[src/rtl/branch_resolve_unit_pkg.sv]
// Shared types and constants for the branch resolve unit.
// An entry packs {taken, target, pc} into 65 bits.
package branch_resolve_unit_pkg;

  localparam int BR_ENTRY_W = 65;
  localparam int PC_LSB     = 0;
  localparam int TARGET_LSB = 32;
  localparam int TAKEN_BIT  = 64;
  localparam logic [31:0] PC_STEP = 32'd4;

  typedef struct packed {
    logic        taken;
    logic [31:0] target;
    logic [31:0] pc;
  } br_entry_t;

endpackage

[src/rtl/branch_resolve_unit_queue.sv]
// In-order FIFO of predicted branches with push, pop and a clear that wins over push.
// Storage is unreset; only the pointers and occupancy are cleared.
module branch_resolve_unit_queue
  import branch_resolve_unit_pkg::*;
#(
  parameter int DEPTH = 4
) (
  input  logic                       clk,
  input  logic                       rst_n,
  input  logic                       push,
  input  br_entry_t                  push_data,
  input  logic                       pop,
  input  logic                       clear,
  output br_entry_t                  head_data,
  output logic                       full,
  output logic                       empty,
  output logic [$clog2(DEPTH):0]     count
);

  localparam int PTR_W = $clog2(DEPTH);
  localparam int CW    = PTR_W + 1;

  br_entry_t        mem [DEPTH];
  logic [PTR_W-1:0] head_ptr;
  logic [PTR_W-1:0] tail_ptr;
  logic             push_ok;
  logic             pop_ok;

  assign full      = (count == CW'(DEPTH));
  assign empty     = (count == '0);
  assign push_ok   = push & ~full & ~clear;
  assign pop_ok    = pop & ~empty & ~clear;
  assign head_data = mem[head_ptr];

  always_ff @(posedge clk) begin
    if (push_ok) mem[tail_ptr] <= push_data;
  end

  always_ff @(posedge clk or negedge rst_n) begin
    if (!rst_n) begin
      head_ptr <= '0;
      tail_ptr <= '0;
      count    <= '0;
    end else if (clear) begin
      head_ptr <= '0;
      tail_ptr <= '0;
      count    <= '0;
    end else begin
      if (push_ok) tail_ptr <= tail_ptr + PTR_W'(1);
      if (pop_ok)  head_ptr <= head_ptr + PTR_W'(1);
      case ({push_ok, pop_ok})
        2'b10:   count <= count + CW'(1);
        2'b01:   count <= count - CW'(1);
        default: count <= count;
      endcase
    end
  end

endmodule

[src/rtl/branch_resolve_unit.sv]
// Compares queued predictions with MEM-stage outcomes, flushes/redirects on mispredict,
// drives predictor updates and keeps branch/mispredict counters.
module branch_resolve_unit
  import branch_resolve_unit_pkg::*;
#(
  parameter int DEPTH = 4,
  parameter int CNT_W = 16
) (
  input  logic                   clk,
  input  logic                   rst_n,
  input  logic                   pred_valid,
  input  logic                   pred_taken,
  input  logic [31:0]            pred_pc,
  input  logic [31:0]            pred_target,
  output logic                   pred_ready,
  input  logic                   res_valid,
  input  logic                   res_taken,
  output logic                   flush,
  output logic [31:0]            redirect_pc,
  output logic                   upd_valid,
  output logic [31:0]            upd_pc,
  output logic                   upd_taken,
  output logic [$clog2(DEPTH):0] inflight,
  output logic [CNT_W-1:0]       branch_count,
  output logic [CNT_W-1:0]       mispred_count,
  output logic                   err_underflow
);

  br_entry_t head_entry;
  br_entry_t push_entry;
  logic      full;
  logic      empty;
  logic      push;
  logic      pop;
  logic      mis;

  assign pred_ready = ~full;
  assign push       = pred_valid & pred_ready;
  assign pop        = res_valid & ~empty;
  assign mis        = pop & (head_entry.taken != res_taken);
  assign push_entry = '{taken: pred_taken, target: pred_target, pc: pred_pc};

  // A mispredict clears the queue, which also drops any same-cycle enqueue.
  branch_resolve_unit_queue #(.DEPTH(DEPTH)) u_queue (
    .clk       (clk),
    .rst_n     (rst_n),
    .push      (push),
    .push_data (push_entry),
    .pop       (pop),
    .clear     (mis),
    .head_data (head_entry),
    .full      (full),
    .empty     (empty),
    .count     (inflight)
  );

  always_ff @(posedge clk or negedge rst_n) begin
    if (!rst_n) begin
      flush         <= 1'b0;
      redirect_pc   <= '0;
      upd_valid     <= 1'b0;
      upd_pc        <= '0;
      upd_taken     <= 1'b0;
      branch_count  <= '0;
      mispred_count <= '0;
      err_underflow <= 1'b0;
    end else begin
      flush     <= mis;
      upd_valid <= pop;
      if (pop) begin
        upd_pc       <= head_entry.pc;
        upd_taken    <= res_taken;
        branch_count <= branch_count + CNT_W'(1);
      end
      if (mis) begin
        redirect_pc   <= res_taken ? head_entry.target : head_entry.pc + PC_STEP;
        mispred_count <= mispred_count + CNT_W'(1);
      end
      if (res_valid && empty) err_underflow <= 1'b1;
    end
  end

endmodule

[config.mk]
export PLATFORM = ihp-sg13g2
export DESIGN_NAME = branch_resolve_unit
export DESIGN_NICKNAME = d
export VERILOG_FILES = /design/src/rtl/branch_resolve_unit_pkg.sv /design/src/rtl/branch_resolve_unit_queue.sv /design/src/rtl/branch_resolve_unit.sv
export SDC_FILE = /design/constraint.sdc
export NUM_CORES = 1
export LEC_CHECK = 0
export ABC_AREA = 0
export BUFFER_PORTS_ARGS = -buffer_cell sg13g2_buf_2
export CAP_MARGIN = 20
export CORE_ASPECT_RATIO = 2
export CORE_MARGIN = 20
export CORE_UTILIZATION = 35
export DETAILED_ROUTE_END_ITERATION = 10
export PLACE_DENSITY = 0.52
export SLEW_MARGIN = 20
export SYNTH_ARGS = -nofsm -noshare
export SYNTH_HDL_FRONTEND = slang
export SYNTH_HIERARCHICAL = 1
export SYNTH_SLANG_ARGS = --single-unit
[constraint.sdc]
create_clock -name clk -period 3.7 [get_ports clk]
set_input_delay 0.37 -clock clk [delete_from_list [all_inputs] [get_ports clk]]
set_output_delay 0.37 -clock clk [all_outputs]
set_load 0.02 [all_outputs]
==> results of run 1 <==
## kinds of logic (layout without fill, tap and decap cells)
group	after synthesis	after routing
flip-flops	367	367
multiplexers	346	346
AND/OR/NAND/NOR	253	253
buffers and inverters	123	390
AO/OA/AOI/OAI	74	74
XOR/XNOR	48	48
other	1	260
## metrics by stage
step	power, mW	std cells	hold WS (ns)
4_1_cts	17.33	1738	0.2342
5_1_grt	17.95	1738	0.2358
2_1_floorplan	12.31	1471	0.2987
6_report	17.18	1738	0.2785
3_3_place_gp	13.81	1680	0.2710
3_5_place_dp	13.86	1680	0.2751
## worst max-delay path, stage by stage (launching register included)
cell      delay, ns
dfrbpq_1       0.28
buf_1          0.37
mux4_1         0.36
nand4_1        0.29
nor4_1         0.75
buf_1          0.31
a21o_1         0.15
nand4_1        0.10
## registers in the layout (all words and copies together), names as in the netlist
signal,cells
branch_count,16
err_underflow,1
flush,1
mispred_count,16
redirect_pc,32
u_queue/count,3
u_queue/head_ptr,2
u_queue/mem,260
u_queue/tail_ptr,2
upd_pc,32
upd_taken,1
upd_valid,1
## layout make-up
type	instances	area share, %
flip-flops and latches	367	49.14
tie cells	260	5.158
clock inverters	1	0.01488
inverters	29	0.4464
multi-input cells	721	31.22
clock buffers	57	7.067
repair buffers	303	6.948
## Yosys cell counts, drive strengths merged, types with 17 or more instances
| cell type | number |
|---|---|
| dfrbpq | 367 |
| mux2 | 281 |
| buf | 94 |
| mux4 | 65 |
| nand2 | 65 |
| nand3 | 47 |
| o21ai | 47 |
| nand4 | 40 |
| xnor2 | 37 |
| inv | 29 |
| nor3 | 18 |
| nor2 | 17 |
## layout by cell type, fill, tap and decap left out
master / count
nand2_2: 3
mux4_1: 65
xnor2_1: 37
nand3_1: 47
dfrbpq_1: 367
a21oi_2: 1
a21o_1: 8
inv_2: 3
or4_1: 6
nor2b_1: 4
nand2b_1: 6
a221oi_1: 4
xor2_1: 11
nand2_1: 62
nor4_1: 14
nand4_1: 40
inv_1: 27
buf_8: 1
buf_2: 180
a21oi_1: 13
and2_1: 10
tiehi: 260
or3_1: 2
buf_16: 57
nor3_1: 18
and3_1: 5
nor4_2: 1
buf_1: 122
and4_1: 12
o21ai_1: 47
nor2_2: 3
nor2_1: 14
mux2_1: 281
a22oi_1: 1
or2_1: 1
nand3b_1: 5
## where the power goes
group	switching [mW]	internal [mW]
clock	1.19	2.24
sequential	0.795	7.96
combinational	2.47	2.51
## routing by layer
| layer | share of wire (%) | vias to the layer above | routed length, um | global-route usage, % |
|---|---|---|---|---|
| Metal5 | 0.012 | - | 8 | 0 |
| Metal4 | 2.1 | 2 | 1473 | 0.2235 |
| Metal3 | 43 | 176 | 29540 | 11.87 |
| Metal2 | 55 | 5073 | 38090 | 19.87 |
| Metal1 | - | 5591 | - | - |
## path summary, 6_finish.rpt
check	startpoint	to	slack [ns]	depth (start not counted)
max	u_queue/head_ptr[0]$_DFFE_PN0P_	redirect_pc[20]$_DFFE_PN0P_	0.96	7
min	err_underflow$_DFFE_PN0P_	err_underflow$_DFFE_PN0P_	0.28	1
max reg2reg	u_queue/head_ptr[0]$_DFFE_PN0P_	redirect_pc[20]$_DFFE_PN0P_	0.96	7
min reg2reg	err_underflow$_DFFE_PN0P_	err_underflow$_DFFE_PN0P_	0.28	1
max in group asynchronous	rst_n	redirect_pc[1]$_DFFE_PN0P_	2.52	4
min in group asynchronous	rst_n	flush$_DFF_PN0_	0.35	1
==> impl_metrics.ini, run 1 <==
[detailed_routing]
wl_per_cell_um = 39.77
antenna_left = 0
first_pass_iters = 4
finalWirelength_um = 69120
vias = 10840
drc = 0
drtIter0Drc = 458
drt-vias-per-instance = 6.238

[floorplan]
ios = 174
core.rowCount = 110
dieHeight_um = 462.0
dieArea_um2 = 116000
start_util_pct = 35.57
core-area_um2 = 87620
fp.dieW_um = 251.0
tap_cells = 0

[finish]
final_core_util_pct = 41.75
area_growth_pct = 17.38
seq_area_um2 = 17980
antennaDiodeCount = 0
design_area_um2 = 36580
nets = 1807
fill_cells = 5134
drive_gt1_share_pct = 14.33
multi_input_area_um2 = 11420

[run]
drv_cap = 0

[clock_tree]
clkLatencyLatePin_ns = 0.28
clockBufferDepth = 3
htree_levels = 3
cts.repair.resized = 0
cts_buffers = 55
cts-root-buf = buf_16
postCtsHoldBufs = 0
cts_setup_buffers = 0
cts.sinks = 367
cts_tree = built
clkTransAtPathRegs_ns = 0.03

[sta]
slew_viol_final = 0
hold_viol = 0
worst_pin_slew_ns = 0.8466
tns_ns = 0
slew_headroom_pct = 66.24
drv_fanout = 0
rsz0062_at_grt = false
setup_viol = 0
period_share_pct = 74.05
clock.fmax_ghz = 0.3650
timing.final.ws_setup_ns = 0.9601
skew_ns = 0.01109
layout_min_cycle_time_ns = 2.740

[placement]
placed_cell_area_um2 = 33990
post-place-ws_ns = 0.9665
dp_hpwl_um = 55060
gp_congestion = 0.5006
portBuffers = 173

[global_route]
grt-ovfl-total = 0
antenna_found_initial = 1
grt_pass1_vias = 11790
grt_util_all_layers_pct = 7.808
grt_pass1_wl_um = 99420
grt_max_degree = 9

[critical_path]
critPathRequiredTime_ns = 3.85
cp.arrival_ns = 2.89
crit_path_start_kind = flop
path_class = flop to flop
worst_setup_path_end_kind = flop
cp_max_fo = 8

[power]
vdd_drop_max_mv = 5.440
power_leakage_nw = 3436
powerDensity_nw_per_um2 = 469.6

[synth]
netlist_instances = 1212
netlist.area_leader.share_pct = 57.69
synth.area.top_cells = dfrbpq_1 (58%), mux2_1 (16%), mux4_1 (7.9%)
ys_warn_count = 4
synth.mux.area_fraction_pct = 24.31
postSynthAreaPerCell_um2 = 25.71
yosysSeqAreaShare_pct = 57.69
synth_compound_area_share_pct = 2.340
synth_comb_area_leader = multiplexers
synth_largest_area_cell = dfrbpq_1
synth-seq-cells = 367
synth.distinct_cells = 37
synth-simple-area-share_pct = 7.766
synth_xor_area_share_pct = 2.236
synth-main-ff-cell = dfrbpq_1
syn_area_um2 = 31170

[hold_path]
hp-class = flop to flop

[status]
status = complete, no violations
No activity file was read; power rests on OpenSTA's default activity.
==> inputs of run 2 (changes only) <==
Settings changed: ABC_AREA 0 to 1, PLACE_DENSITY 0.52 to 0.54.
Clock period 3.7 ns to 2.34 ns, I/O delays scaled along.
==> run 2 against run 1 <==
  * The flow now finishes with violations (setup timing)
  * Via count up 34%
  * Sequential power rose by 53%
  * Clock-buffer cell count unchanged
  * Clock power is 58% higher
  * Die area down 1.2%
  * Global-route usage is 0.86 points higher
  * Utilization up 2.1 points
  * Worst hold slack lost 0.13 ns
  * Critical path depth up 15
  * First-iteration DRC count increased by 85%
  * Critical endpoint is now redirect_pc[27]$_DFFE_PN0P_
==> impl_metrics.ini, run 2 <==
[synth]
synth_comb_area_leader = compound AO/OA/AOI/OAI gates
synth.distinct_cells = 30
syn_area_um2 = 30740
postSynthAreaPerCell_um2 = 16.91
synth_xor_area_share_pct = 1.700
synth-main-ff-cell = dfrbpq_1
netlist_instances = 1818
synth-simple-area-share_pct = 14.13
synth_largest_area_cell = dfrbpq_1
yosysSeqAreaShare_pct = 58.49
synth.area.top_cells = dfrbpq_1 (58%), nand2_1 (11%), o21ai_1 (8.9%)
synth.mux.area_fraction_pct = 0.5902
synth-seq-cells = 367
synth_most_common_cell = nand2_1
synth_common_cells = nand2_1 (448), dfrbpq_1 (367), o21ai_1 (302)
synth_compound_area_share_pct = 17.39
ys_warn_count = 4
netlist.area_leader.share_pct = 58.49

[clock_tree]
clkLatencyLatePin_ns = 0.29
clockBufferDepth = 3
cts_buffers = 55
postCtsHoldBufs = 0
clkTransAtPathRegs_ns = 0.03
htree_levels = 3
cts-root-buf = buf_16
cts_tree = built
cts.sinks = 367

[finish]
largest_register = u_queue/mem
final_common_cell = nand2_1
fill_cells = 5355
antennaDiodeCount = 0
final_cell_mix = nand2_1 (443), dfrbpq_1 (365), o21ai_1 (302), tiehi (260), buf_1 (245)
area_growth_pct = 24.07
largest_registers = u_queue/mem (260), redirect_pc (32), upd_pc (32)
drive_gt1_share_pct = 13.75
largest_reg_flops = 260
nets = 2579

[placement]
gp_congestion = 0.5077
dp_hpwl_um = 61120
post-place-ws_ns = -0.3247
portBuffers = 173

[power]
power_leakage_nw = 3253
vdd_drop_max_mv = 20.44
powerDensity_nw_per_um2 = 692.0

[critical_path]
worst_setup_path_end_kind = flop
cp.arrival_ns = 2.66
crit_path_start_kind = flop
cp_max_fo = 8
path_class = flop to flop
critPathRequiredTime_ns = 2.50
reg2reg_slack_ns = -0.16
reg2reg_depth = 22

[floorplan]
dieArea_um2 = 114600
core-area_um2 = 87020
ios = 174
dieHeight_um = 459.1
start_util_pct = 35.33
fp.dieW_um = 249.6
tap_cells = 0
core.rowCount = 110

[sta]
layout_min_cycle_time_ns = 2.505
clock.fmax_ghz = 0.3993
slew_viol_final = 0
period_share_pct = 107.0
drv_fanout = 0
setup_viol = 8
rsz0062_at_grt = true
worst_pin_slew_ns = 0.3659
hold_viol = 0
skew_ns = 0.01061
slew_headroom_pct = 85.41
tns_ns = -0.9182
timing.final.ws_setup_ns = -0.1646

[detailed_routing]
antenna_left = 0
finalWirelength_um = 75530
drtIter0Drc = 847
vias = 14530
drt-vias-per-instance = 5.790
drc = 0
wl_per_cell_um = 30.09
first_pass_iters = 5

[status]
violations = setup timing
status = complete, but fails checks

[global_route]
grt_max_degree = 9
grt_pass1_wl_um = 110900
grt-ovfl-total = 0
antenna_found_initial = 0
grt_util_all_layers_pct = 8.664
grt_pass1_vias = 14700

[hold_path]
hold_path_depth = 2
hp-class = input pin to flop

[run]
drv_cap = 0
run 2: changes by cell type after synthesis, moves of 65 or more:
cell	delta
mux4_1	-65
o21ai_1	+255
nand2_1	+386
a21oi_1	+184
a22oi_1	+72
inv_1	+106
mux2_1	-271
run 2: report_power, final:
part / internal, mW / total (mW) / switching (mW)
Sequential: 12.3 / 13.4 / 1.09
Clock: 3.54 / 5.44 / 1.90
Combinational: 2.80 / 7.57 / 4.76
Total: 18.6 / 26.4 / 7.75
run 2: cells by family (layout without fill, tap and decap cells):
family | after synthesis | after routing
xor+xnor | 36 | 36
flops | 367 | 367
compound gates | 574 | 574
simple gates | 570 | 570
mux | 10 | 10
buf+inv | 260 | 693
other cells | 1 | 260
run 2: timing repair:
item	in CTS	in global routing
setup buffers	18	2
endpoints found under the setup margin	17	41
pin swaps	16	9
resized for setup	11	12
run 2: area by class of cell:
| cell class | count | area, um^2 | area share [%] |
|---|---|---|---|
| clock inverters | 1 | 5.443 | 0.01427 |
| clock buffers | 57 | 2586 | 6.778 |
| repair buffers | 499 | 4463 | 11.70 |
| multi-input cells | 1190 | 10450 | 27.40 |
| tie cells | 260 | 1887 | 4.947 |
| flip-flops and latches | 367 | 17980 | 47.14 |
| inverters | 136 | 769.3 | 2.017 |
run 2: path summary, 6_finish.rpt:
path	start	endpoint
worst max-delay path	u_queue/head_ptr[0]$_DFFE_PN0P_	redirect_pc[27]$_DFFE_PN0P_
worst min-delay path	res_valid	err_underflow$_DFFE_PN0P_
worst max register to register	u_queue/head_ptr[0]$_DFFE_PN0P_	redirect_pc[27]$_DFFE_PN0P_
worst min register to register	mispred_count[15]$_DFFE_PN0P_	mispred_count[15]$_DFFE_PN0P_
max in group asynchronous	rst_n	upd_pc[24]$_DFFE_PN0P_
min in group asynchronous	rst_n	branch_count[7]$_DFFE_PN0P_
run 2: through the flow:
stage	area, um^2	hold WS [ns]	power (mW)	instances	utilization, %
final	38140	0.1502	26.39	2510	43.83
after global routing	38140	0.07964	27.80	2510	43.83
after CTS	38110	0.09751	26.51	2513	43.79
after detailed placement	35360	0.2719	20.96	2437	40.63
after global placement	35360	0.2749	20.81	2437	40.63
after floorplan	32830	0.2668	17.79	2077	-
run 2: worst max-delay path, stage by stage, from the launching register on:
cell and delay, ns:
dfrbpq_2 0.19, buf_8 0.09, inv_8 0.04, nand2_2 0.04
a22oi_1 0.11, nand3_1 0.15, nor3_2 0.10, nand4_1 0.10
buf_2 0.10, nor3_2 0.09, nand4_1 0.13, buf_4 0.11
nor3_2 0.09, nand4_1 0.16, nor3_2 0.13, buf_1 0.10
nand3_1 0.09, nor2_1 0.10, nand2b_1 0.11, xnor2_1 0.12
nor2_1 0.07, a21oi_1 0.05, o21ai_1 0.10
run 2: routing by layer:
metal	track usage, %	share of wire, %	up-vias	wire (um)
Metal5	0	0.083	-	63
Metal4	0.1134	4.3	6	3225
Metal3	12.21	40	357	29980
Metal2	23.51	56	6675	42260
Metal1	-	-	7495	-
